## config.mk

```make
export PLATFORM = asap7
export DESIGN_NAME = issue_queue
export DESIGN_NICKNAME = d
export VERILOG_FILES = /design/src/rtl/issue_queue.sv
export SDC_FILE = /design/constraint.sdc
export NUM_CORES = 1
export LEC_CHECK = 0
export BUFFER_PORTS_ARGS = -buffer_cell BUFx2_ASAP7_75t_R
export CORE_MARGIN = 1.5
export CORE_UTILIZATION = 55
export CORNER = TC
export CTS_CLUSTER_DIAMETER = 50
export DETAILED_ROUTE_END_ITERATION = 7
export PLACE_DENSITY = 0.83
export SLEW_MARGIN = 10
export SYNTH_ARGS = -nofsm -noshare
export SYNTH_HDL_FRONTEND = slang
export SYNTH_SLANG_ARGS = --single-unit
```

## constraint.sdc

```tcl
# times in ps, capacitances in fF
create_clock -name clock -period 710 [get_ports clock]
set_input_delay 35.5 -clock clock [delete_from_list [all_inputs] [get_ports clock]]
set_output_delay 35.5 -clock clock [all_outputs]
set_load 5 [all_outputs]
```

## src/rtl/issue_queue.sv

```systemverilog
// issue_queue: in-order issue FIFO with busy-bit scoreboard and registered per-FU valid/ready output stage.
// Optional WB_BYPASS_EN adds wb_data and forwards a same-cycle writeback into the issuing operand.
module issue_queue #(
  parameter int DEPTH = 4,
  parameter int NUM_UNITS = 3,
  parameter int PAYLOAD_W = 64,
  parameter int REG_ADDR_W = 5,
  parameter int DATA_W = 32,
  localparam int UW = NUM_UNITS > 1 ? $clog2(NUM_UNITS) : 1,
  localparam int CW = $clog2(DEPTH + 1),
  localparam int PW = $clog2(DEPTH),
  localparam int NR = 1 << REG_ADDR_W
) (
  input  logic                  clock,
  input  logic                  reset,
  input  logic                  enq_valid,
  output logic                  enq_ready,
  input  logic [REG_ADDR_W-1:0] enq_addra,
  input  logic [REG_ADDR_W-1:0] enq_addrb,
  input  logic                  enq_checka,
  input  logic                  enq_checkb,
  input  logic [REG_ADDR_W-1:0] enq_regdest,
  input  logic                  enq_writereg,
  input  logic [UW-1:0]         enq_unit,
  input  logic [PAYLOAD_W-1:0]  enq_payload,
  output logic [REG_ADDR_W-1:0] iss_reg_addra,
  output logic [REG_ADDR_W-1:0] iss_reg_addrb,
  input  logic [DATA_W-1:0]     reg_iss_dataa,
  input  logic [DATA_W-1:0]     reg_iss_datab,
  output logic [NUM_UNITS-1:0]  iss_valid,
  input  logic [NUM_UNITS-1:0]  iss_ready,
  output logic [DATA_W-1:0]     iss_rega,
  output logic [DATA_W-1:0]     iss_regb,
  output logic [REG_ADDR_W-1:0] iss_regdest,
  output logic                  iss_writereg,
  output logic [PAYLOAD_W-1:0]  iss_payload,
  input  logic                  wb_valid,
  input  logic [REG_ADDR_W-1:0] wb_addr,
`ifdef WB_BYPASS_EN
  input  logic [DATA_W-1:0]     wb_data,
`endif
  input  logic                  flush,
  output logic [CW-1:0]         count,
  output logic                  hazard_stall,
  output logic                  bad_unit
);
  typedef struct packed {
    logic [REG_ADDR_W-1:0] addra;
    logic [REG_ADDR_W-1:0] addrb;
    logic [REG_ADDR_W-1:0] regdest;
    logic                  checka;
    logic                  checkb;
    logic                  writereg;
    logic [UW-1:0]         unit;
    logic [PAYLOAD_W-1:0]  payload;
  } op_t;

  op_t                  mem_q [DEPTH];
  op_t                  head;
  logic [PW-1:0]        rd_q, rd_d, wr_q, wr_d;
  logic [CW-1:0]        count_q, count_d;
  logic [NR-1:0]        busy_q, busy_d;
  logic [NUM_UNITS-1:0] iss_valid_q, iss_valid_d;
  logic [DATA_W-1:0]    iss_rega_q, iss_rega_d, iss_regb_q, iss_regb_d, opa, opb;
  logic [REG_ADDR_W-1:0] iss_regdest_q, iss_regdest_d;
  logic                 iss_writereg_q, iss_writereg_d, bad_unit_q, bad_unit_d;
  logic [PAYLOAD_W-1:0] iss_payload_q, iss_payload_d;
  logic                 head_valid, bad, fwd_a, fwd_b, busy_a, busy_b, hazard;
  logic                 out_free, issue, deq, enq, clr;

  assign head = mem_q[rd_q];
  assign head_valid = count_q != '0;
  assign bad = {1'b0, head.unit} >= (UW + 1)'(NUM_UNITS);

`ifdef WB_BYPASS_EN
  assign fwd_a = wb_valid && wb_addr == head.addra && head.addra != '0;
  assign fwd_b = wb_valid && wb_addr == head.addrb && head.addrb != '0;
  assign opa = fwd_a ? wb_data : reg_iss_dataa;
  assign opb = fwd_b ? wb_data : reg_iss_datab;
`else
  assign fwd_a = 1'b0;
  assign fwd_b = 1'b0;
  assign opa = reg_iss_dataa;
  assign opb = reg_iss_datab;
`endif

  // A source caught by a same-cycle writeback is clear only when forwarding exists.
  assign busy_a = head.checka && busy_q[head.addra] && !fwd_a;
  assign busy_b = head.checkb && busy_q[head.addrb] && !fwd_b;
  assign hazard = busy_a || busy_b || (head.writereg && busy_q[head.regdest]);

  assign out_free = iss_valid_q == '0 || (iss_valid_q & iss_ready) != '0;
  assign issue = head_valid && !bad && !hazard && out_free && !flush;
  assign deq = issue || (head_valid && bad && !flush);
  assign enq_ready = count_q != CW'(DEPTH);
  assign enq = enq_valid && enq_ready && !flush;
  assign clr = flush || (out_free && !issue);

  assign iss_reg_addra = head.addra;
  assign iss_reg_addrb = head.addrb;
  assign hazard_stall = head_valid && !bad && hazard;
  assign count = count_q;
  assign bad_unit = bad_unit_q;
  assign iss_valid = iss_valid_q;
  assign iss_rega = iss_rega_q;
  assign iss_regb = iss_regb_q;
  assign iss_regdest = iss_regdest_q;
  assign iss_writereg = iss_writereg_q;
  assign iss_payload = iss_payload_q;

  always_comb begin
    busy_d = busy_q;
    if (wb_valid) busy_d[wb_addr] = 1'b0;
    if (issue && head.writereg) busy_d[head.regdest] = 1'b1;
    busy_d[0] = 1'b0;
  end

  always_comb begin
    rd_d = flush ? '0 : deq ? (rd_q == PW'(DEPTH - 1) ? '0 : rd_q + 1'b1) : rd_q;
    wr_d = flush ? '0 : enq ? (wr_q == PW'(DEPTH - 1) ? '0 : wr_q + 1'b1) : wr_q;
    count_d = flush ? '0 : count_q + CW'(enq) - CW'(deq);
    bad_unit_d = bad_unit_q || (head_valid && bad);
    iss_valid_d = flush ? '0 : issue ? NUM_UNITS'(1) << head.unit : out_free ? '0 : iss_valid_q;
    iss_rega_d = issue ? opa : clr ? '0 : iss_rega_q;
    iss_regb_d = issue ? opb : clr ? '0 : iss_regb_q;
    iss_regdest_d = issue ? head.regdest : clr ? '0 : iss_regdest_q;
    iss_writereg_d = issue ? head.writereg : clr ? 1'b0 : iss_writereg_q;
    iss_payload_d = issue ? head.payload : clr ? '0 : iss_payload_q;
  end

  always_ff @(posedge clock)
    if (enq) mem_q[wr_q] <= '{enq_addra, enq_addrb, enq_regdest, enq_checka, enq_checkb,
                               enq_writereg, enq_unit, enq_payload};

  always_ff @(posedge clock or negedge reset)
    if (!reset) begin
      rd_q <= '0;
      wr_q <= '0;
      count_q <= '0;
      busy_q <= '0;
      bad_unit_q <= 1'b0;
      iss_valid_q <= '0;
      iss_rega_q <= '0;
      iss_regb_q <= '0;
      iss_regdest_q <= '0;
      iss_writereg_q <= 1'b0;
      iss_payload_q <= '0;
    end else begin
      rd_q <= rd_d;
      wr_q <= wr_d;
      count_q <= count_d;
      busy_q <= busy_d;
      bad_unit_q <= bad_unit_d;
      iss_valid_q <= iss_valid_d;
      iss_rega_q <= iss_rega_d;
      iss_regb_q <= iss_regb_d;
      iss_regdest_q <= iss_regdest_d;
      iss_writereg_q <= iss_writereg_d;
      iss_payload_q <= iss_payload_d;
    end
endmodule
```

After elaboration in Yosys (flattened, before gate mapping)
Memory sizes are Yosys's and may differ from the RTL's.
Cells that the tools add are included.
- bits in latches: 0
- output and inout port bits: 153
- memories: 1
- ROM bits: 0
- input port bits: 161
- memory bits (writable): 336
- bits in registers: 176
- memory list (memory ; words ; width ; read ports ; clocked after Yosys merged registers in ; write ports ; line ; RTL):
    mem_q ; 4 ; 84 ; 1 ; 0 ; 1 ; 58 ; op_t mem_q [DEPTH];
- $add $sub $neg: 4
- reduce and logical (&&, ||, !) cells: 33
- eq/ne operators: 3
- $lt $le $gt $ge: 7
- bitwise gates (word level): 4
- multipliers: 0
- shift operators: 1
- divide/modulo/power cells: 0
- muxes and demuxes: 33
- operator list (cell ; number):
    $mux W32 ; 5
    $mux W64 ; 2
    $and A32 B32 Y32 ; 1
    $not A32 Y32 ; 1
    $or A32 B32 Y32 ; 1
    $lt A5 B6 Y1 const B ; 4
    $logic_and A1 B1 Y1 ; 16
    $bmux W1 S5 ; 3
    $mux W2 ; 6
    $mux W3 ; 4
    $demux W1 S5 ; 2
    $ge A5 B1 Y1 const B ; 2
    $mux W5 ; 2
    $mux W1 ; 9
    $reduce_bool A3 Y1 ; 3
    $logic_or A1 B1 Y1 ; 6
    $reduce_bool A2 Y1 ; 3
    $add A2 B1 Y2 const B ; 2
    $eq A2 B2 Y1 const B ; 2
    $logic_not A1 Y1 ; 4
    $add A3 B1 Y3 ; 1
    $and A3 B3 Y3 ; 1
    $logic_not A3 Y1 ; 1
    $ne A3 B3 Y1 const B ; 1
    3 further kinds ; 3

Longest topological paths before layout
Gate-level depths: netlist of run 1.
An unclocked memory read counts as a cell.
- depth in word-level cells: 15
- gate-level depth with buffers: 18

Worst setup path after synthesis of run 1
No wires, ideal clock.
- path type: register -> register
- start point: register rd_q[0]
- end point: register count_q[2] (netlist: count[2])
- arrival: 576.8 ps
- cell stages (with the launch flop): 18
- data required time: 691.2 ps
- clock period less this slack: 595.5 ps
- library setup time: 18.8 ps
- path slack: 114.5 ps
- path through: DFFASRHQNx1 INVx4 BUFx12f AOI211x1 BUFx6f OR3x1 AO21x1 AO33x2 OR4x1 AO32x1 OA33x2 BUFx6f XNOR2x2 NAND2x1 FAx1 XNOR2x2 XNOR2x2 AND2x2
- cells in the longest elaborated chain, start to end: 13
- elaborated cells on any way between the ends: 24
- RTL lines (item ; line ; RTL):
    start, declared ; 60 ; logic [PW-1:0] rd_q, rd_d, wr_q, wr_d;
    start signal, assigned ; 149 ; rd_q <= rd_d;
    $mem_v2 Z4 W84 (*) ; n/a ;
    $bmux W1 S5 (on tied branches) ; 88, 89 ;
    $mux W1 (on tied branches) ; 88, 89 ;
    $logic_and A1 B1 Y1 (on tied branches) ; 88, 89 ;
    $logic_or A1 B1 Y1 (2 in a row) ; 90 ; assign hazard = busy_a || busy_b || (head.writereg && busy_q[head.regdest]);
    $logic_not A1 Y1 ; 93 ; assign issue = head_valid && !bad && !hazard && out_free && !flush;
    $logic_and A1 B1 Y1 (3 in a row) ; 93 ;
    $logic_or A1 B1 Y1 (*) ; 94 ; assign deq = issue || (head_valid && bad && !flush);
    $sub A3 B1 Y3 (*) ; 121 ; count_d = flush ? '0 : count_q + CW'(enq) - CW'(deq);
    $mux W3 (*) ; 121 ;
    named net count_d[2] ; 61 ; logic [CW-1:0] count_q, count_d;
    end signal, assigned ; 151 ; count_q <= count_d;
    end, declared ; 61 ;
The timed path passes the listed nets; every way through them passes the cells marked *. The select of a mux whose other input is x is not followed.
A chain may end at the register's enable or synchronous reset.

Worst setup path after layout of run 1
- start point: register rd_q[0]
- end point: register iss_regb_q[3] (netlist: iss_regb[3])
- cells in the longest elaborated chain, start to end: 14
- elaborated cells on any way between the ends: 24
- RTL lines (item ; line ; RTL):
    $mem_v2 Z4 W84 (*) ; n/a ;
    $bmux W1 S5 (on tied branches) ; 88, 89 ;
    $mux W1 (on tied branches) ; 88, 89 ;
    $logic_and A1 B1 Y1 (on tied branches) ; 88, 89 ;
    $logic_or A1 B1 Y1 (2 in a row) ; 90 ;
    $logic_not A1 Y1 ; 93 ;
    $logic_and A1 B1 Y1 (*) (3 in a row) ; 93 ;
    $logic_not A1 Y1 ; 97 ; assign clr = flush || (out_free && !issue);
    $logic_and A1 B1 Y1 ; 97 ;
    $logic_or A1 B1 Y1 ; 97 ;
    $reduce_bool A2 Y1 (no source line) ; n/a ;
    end signal, assigned ; 156 ; iss_regb_q <= iss_regb_d;
    end, declared ; 64 ; logic [DATA_W-1:0] iss_rega_q, iss_rega_d, iss_regb_q, iss_regb_d, opa, opb;
Mark *: on every way between the ends. The rest lies on a longest branch, timed or not. The select of a mux whose other input is x is not followed.

==> results of run 1 <==
[Yosys cell counts, types with 2 or more instances]
cell,n
AND5x1,2
AND3x1,30
AO211x2,14
DFFASRHQNx1,176
NOR2x1,341
OR3x1,37
INVx1,266
OA31x2,2
BUFx6f,4
OA21x2,20
DFFHQNx1,336
BUFx2,186
OAI21x1,83
AO32x1,140
AO21x1,475
OR2x2,79
AND4x1,7
NAND2x1,86
XNOR2x2,5
AO221x1,6
OR4x1,8
AOI21x1,36
BUFx3,5
OA211x2,100
AND4x2,2
INVx2,4
AOI211x1,20
AND2x2,27
[kinds of logic after synthesis]
family	Yosys count	synth area share, %
compound gates	902	27.6
xor+xnor	5	0.234
fa+ha+maj	1	0.0597
buf+inv	468	7.87
flops	512	48.2
other cells	1	0.0128
simple gates	622	16.1
[metal layers]
metal	up-vias	wire length [um]	track usage [%]
M7	-	0	0
M6	0	0	0
M5	0	416	3.80
M4	332	1170	3.00
M3	2364	4260	26.9
M2	14200	2740	28.5
M1	10100	-	-
[where the power goes]
part / leakage [nW] / internal, mW / switching [mW] / total [mW]
clock: 17.6 / 0.317 / 0.304 / 0.622
sequential: 103 / 1.42 / 0.274 / 1.69
combinational: 211 / 1.03 / 1.20 / 2.23
total: 332 / 2.77 / 1.78 / 4.55
[stage by stage]
stage / power [mW] / hold slack (ps)
after floorplan: 3.45 / 14.3
after global placement: 3.70 / 48.8
after detailed placement: 3.74 / 48.4
after CTS: 4.49 / 0.0721
after global routing: 4.65 / 0.0614
final: 4.55 / 4.45
[worst min-delay path, delay by kind of cell]
| kind | cells | cell delay [ps] |
|---|---|---|
| AND/OR/NAND/NOR | 2 | 37 |
| XOR/XNOR | 1 | 29 |
| buffers and inverters | 1 | 17 |
[final cells by class]
type | count | area (um2)
clock buffer | 38 | 10.4
tie | 176 | 7.70
clock inverter | 12 | 1.60
fill | 2662 | 194
tap | 182 | 5.31
sequential | 512 | 165
multi-input combinational | 1530 | 150
timing repair buffer | 880 | 66.1
inverter | 271 | 12.0
[worst max path at each step]
stage,endpoint,cells after the start,from,slack [ps]
3_5_place_dp,count[2],14,rd_q[1],62
2_1_floorplan,count[2],17,rd_q[0],114
5_1_grt,iss_regb[2],12,rd_q[0],18
4_1_cts,count[2],15,rd_q[0],43
6_report,iss_regb[3],12,rd_q[0],30
3_3_place_gp,count[2],15,rd_q[0],74
[registers in the layout (all words and copies together), names as in the netlist, 3 cells and up]
| name | cells |
|---|---|
| busy_q | 31 |
| count | 3 |
| iss_payload | 64 |
| iss_rega | 32 |
| iss_regb | 32 |
| iss_regdest | 5 |
| iss_valid | 3 |
| mem_q | 336 |
[repair_timing]
item,in CTS,in global routing
setup buffers,0,0
hold endpoints to repair,441,3
hold buffers,536,3
==> impl_metrics.toml, run 1 <==
[detailed_routing]
avgRoutedWirePerCell_um = 2.39
drtIter0Drc = 796
detail-route-antenna-nets = 0
dr_total_vias = 27100
finalWirelength_um = 8590
vias_per_cell = 7.52
route.detailed.drc = 0
first_pass_iters = 6

[clock_network]
cts-root-buf = "BUFx8"
cts.path.max_buffers = 3
cts_tree = "built"
cts_buffers = 27
clk_pin_slew_ps = 20
clock_latency_ps = 103
cts.sinks = 512
cts_repair_resize_count = 0
htree_num_levels = 1

[yosys]
ys.flop_type = "DFFHQNx1"
synth.distinct_cells = 42
syn_avg_cell_area_um2 = 0.136
ys_top_cells_by_area = "DFFHQNx1 29%, DFFASRHQNx1 20%, AO21x1 12%, NOR2x1 8.7%, AO32x1 4.8%"
synthesis.area_um2 = 342
synth_warnings = 1
yosysTopAreaCell = "DFFHQNx1"
async_flop_share_pct = 34.4
yosysTopAreaCellShare_pct = 28.6
synth_seq_area_share_pct = 48.2
synthCells = 2511
ys_ff_latch = 512

[die]
die_x_um = 27.9
start_util_pct = 55.9
pin_count = 314
die_y_um = 27.9
core_area_um2 = 612
die-area_um2 = 780
rows = 91

[setup_path]
end_kind = "flip-flop"
r2r-start = "rd_q[0]"
cp.arrival_ps = 756
cp_data_required_time_ps = 786
r2r_end = "iss_regb[3]"
cp_max_fo = 52
r2r.worst_path.cells = 12
cpPeakStageDelay_ps = 91
crit_family = "simple AND/OR/NAND/NOR gates"
worstSetupPathType = "reg2reg"
crit_slowest_cell = "DFFASRHQNx1"
worst-path-buf-inv = 3
r2r_setup_slack_ps = 30
crit_chain = "BUFx6f > NAND2x1 > OA211x2 > NOR2x2 > OA211x2 > OA21x2 > OR4x1 > OA31x2 > NOR2x1 > BUFx6f > AO32x1 > BUFx2"
cp-start-kind = "flip-flop"

[grt]
grt_max_degree = 144
grt_pass1_wl_um = 13300
track_usage_pct = 12.8
grt_pass1_vias = 25200
overflow = 0

[layout]
final_common_cell = "BUFx2"
final_cells = 3601
final_cell_mix = "854 x BUFx2, 475 x AO21x1, 341 x NOR2x1"
final_nets = 3560
diodes = 0
final_area_um2 = 418
drive_above_1_share_pct = 34.8
area_growth_pct = 22.2
final_util_pct = 68.4

[hold_path]
holdCritStartpoint = "enq_valid"
holdCritPathClass = "in2reg"
whs_endpoint = "wr_q[0]"
whs_path_depth = 4

[power_and_ir_drop]
vdd_drop_max_mv = 4.62
p_leak_nw = 332
p_per_area_mw_per_mm2 = 10900

[timing]
finalSetupTns_ps = 0
setup_viol = 0
clock.fmax_mhz = 1470
min_period_ps = 680
skew_ps = 13.0
setup_ws_ps = 30.5
hold_viol_final = 0
slew_violations = 96
rsz0062_at_grt = "false"
worst_slew_pin_slew_ps = 470
finalCritPeriodShare_pct = 95.7
slew_headroom_pct = -46.7

[placement]
portBuffers = 313
dpl.hpwl_um = 5200
place_inst = 3011
place_area_um2 = 366
place.gp.congestion = 0.592
pre_cts_slack_ps = 61.7

[run]
maxCapViolations = 0

[outcome]
status = "complete, but fails checks"
violations = "slew limit"
Note: power is estimated with default switching activity, not from simulation.
==> run 2, diff against run 1 <==
- ABC_AREA: not set -> 1
- SETUP_SLACK_MARGIN: not set -> 15.0
==> impl_metrics.toml, run 2 <==
[layout]
seqCellArea_um2 = 165
area_growth_pct = 21.9
final_cell_mix = "859 x BUFx2, 704 x AO21x1, 391 x NOR2x1"
final_common_cell = "BUFx2"
final_area_um2 = 419
final_nets = 3587
drive_above_1_share_pct = 28.6
top_register = "mem_q"
fillers = 2750
diodes = 0
largest_register_ffs = 336
multi_input_area_um2 = 153

[yosys]
yosysMostFrequentCell = "AO21x1"
synth_seq_area_share_pct = 47.9
synth_common_cells = "704 x AO21x1, 391 x NOR2x1, 336 x DFFHQNx1"
async_flop_share_pct = 34.4
ys_top_cells_by_area = "DFFHQNx1 28%, DFFASRHQNx1 19%, AO21x1 18%, NOR2x1 9.9%, OAI21x1 6.8%"
ys_ff_latch = 512
yosysTopAreaCell = "DFFHQNx1"
synth.distinct_cells = 34
yosysTopAreaCellShare_pct = 28.5
ys.flop_type = "DFFHQNx1"
syn_avg_cell_area_um2 = 0.136
synth_warnings = 1
synthCells = 2520
synthesis.area_um2 = 344

[detailed_routing]
detail-route-antenna-nets = 0
first_pass_iters = 4
wl_m2_um = 2810
avgRoutedWirePerCell_um = 2.30
dr_wl_m4_um = 1030
finalWirelength_um = 8340
dr_total_vias = 26800
vias_per_cell = 7.39
route.detailed.drc = 0
drtIter0Drc = 713
dr_wl_m3_um = 4220

[timing]
setup_viol = 0
hold_viol_final = 0
clock.fmax_mhz = 1460
skew_ps = 13.9
rsz0062_at_grt = "false"
min_period_ps = 683
slew_headroom_pct = 10.5
worst_slew_pin_slew_ps = 286
finalSetupTns_ps = 0
finalCritPeriodShare_pct = 96.3
slew_violations = 0

[die]
core_area_um2 = 620
start_util_pct = 55.5
pin_count = 314
die_x_um = 28.0
die-area_um2 = 784
rows = 92
die_y_um = 28.0

[grt]
grt_pass1_vias = 25000
grt_pass1_wl_um = 13000
track_usage_pct = 12.4
grt_max_degree = 109
overflow = 0

[placement]
place.gp.congestion = 0.578
portBuffers = 313
place_area_um2 = 366
dpl.hpwl_um = 5020

[setup_path]
critPathLaunch = "rd_q[0]"
end_kind = "output port"
cp_data_required_time_ps = 675
cp_max_fo = 99
cp-start-kind = "flip-flop"
worstSetupPathType = "reg2out"
r2r-start = "rd_q[0]"
cp.arrival_ps = 648

[power_and_ir_drop]
p_clk_share_pct = 13.5
p_total_mw = 4.58
p_comb_share_pct = 46.9
p_switching_mw = 1.82
p_per_area_mw_per_mm2 = 10900
seqPwrFrac_pct = 39.6
internal-power_mw = 2.76
vdd_drop_max_mv = 5.74
p_leak_nw = 329
switching_share_pct = 39.7

[clock_network]
cts-root-buf = "BUFx8"
clock_latency_ps = 104
cts_tree = "built"
cts.path.max_buffers = 3
clk_pin_slew_ps = 19
htree_num_levels = 1
cts.sinks = 512
cts_buffers = 28

[outcome]
status = "finished clean"

[run]
maxCapViolations = 0

[hold_path]
holdCritPathClass = "in2async"
==> run 2: cell types whose count changed after synthesis, moves of 48 or more <==
cell     delta
AO21x1    +229
OAI21x1   +118
OA211x2   -100
OR2x2      -75
AO32x1     -70
INVx1      -55
NOR2x1     +50
AOI21x1    +48
==> run 2: per-layer routing <==
layer | vias up | global-route usage [%] | part of all wire (%)
M7 | - | 0 | 0
M6 | 0 | 0 | 0
M5 | 0 | 2.56 | 3.4
M4 | 260 | 3.07 | 12
M3 | 2101 | 26.4 | 51
M2 | 14400 | 28.0 | 34
M1 | 10100 | - | -
==> run 2: through the flow <==
step,setup slack [ps],instances,hold slack (ps),util [%]
3_5_place_dp,63.8,3028,56.7,59.1
2_1_floorplan,217,2695,14.3,-
3_3_place_gp,73.1,3028,56.6,59.1
4_1_cts,20.3,3622,1.06,67.5
5_1_grt,15.3,3631,1.99,67.6
6_report,26.6,3631,6.51,67.6
==> run 2: worst paths after layout <==
kind / endpoint / slack [ps] / cells after the start
setup / recovery: hazard_stall / 27 / 16
hold / removal: iss_rega[0] / 7 / 5
setup reg to reg: count[2] / 79 / 19
hold reg to reg: iss_payload[57] / 56 / 1
max in group asynchronous: busy_q[25] / 607 / 5
min in group clock: mem_q[3][55] / 7 / 5
==> run 2: power by group through the flow <==
stage	Combinational [mW]	Sequential, mW	Clock, mW
3_5_place_dp	1.95	1.83	0
2_1_floorplan	1.72	1.79	0
3_3_place_gp	1.92	1.82	0
5_1_grt	2.23	1.83	0.645
4_1_cts	2.11	1.81	0.620
6_report	2.15	1.81	0.619
==> run 2: layout make-up <==
cell class	instances	share of cell area [%]
Multi-Input combinational cell	1602	36.6
Clock buffer	43	2.54
Inverter	217	2.34
Tie cell	176	1.84
Timing Repair Buffer	888	15.8
Sequential cell	512	39.3
Tap cell	184	1.28
Clock inverter	9	0.317
==> run 2: what timing repair did <==
item                                   CTS  global route
hold buffers                           542             0
setup buffers                            0             9
endpoints found under the hold margin  522             0
pin swaps                                0             5
setup endpoints to repair                1             1
==> run 2: cells by family (layout without fill, tap and decap cells) <==
group / Yosys count / count (layout) / share of synthesized area [%]
AND/OR/NAND/NOR: 521 / 521 / 13.7
flip-flops: 512 / 512 / 47.9
buffers and inverters: 405 / 1157 / 7.55
XOR/XNOR: 3 / 3 / 0.140
adder cells (fa/ha/maj): 1 / 1 / 0.0593
other: 1 / 176 / 0.0127
AO/OA/AOI/OAI: 1077 / 1077 / 30.7
==> run 2: critical path, cell delays in order (launching register included) <==
cell,delay (ps)
DFFASRHQNx1,79
BUFx10,46
NAND2x2,37
INVx1,16
NOR2x1,12
BUFx3,42
NOR2x1,31
NAND2x1,18
AOI21x1,12
NAND2x1,16
AOI21x1,13
OAI21x1,16
AOI21x1,16
NOR2x2,18
BUFx5,42
NOR2x1,24
BUFx2,33
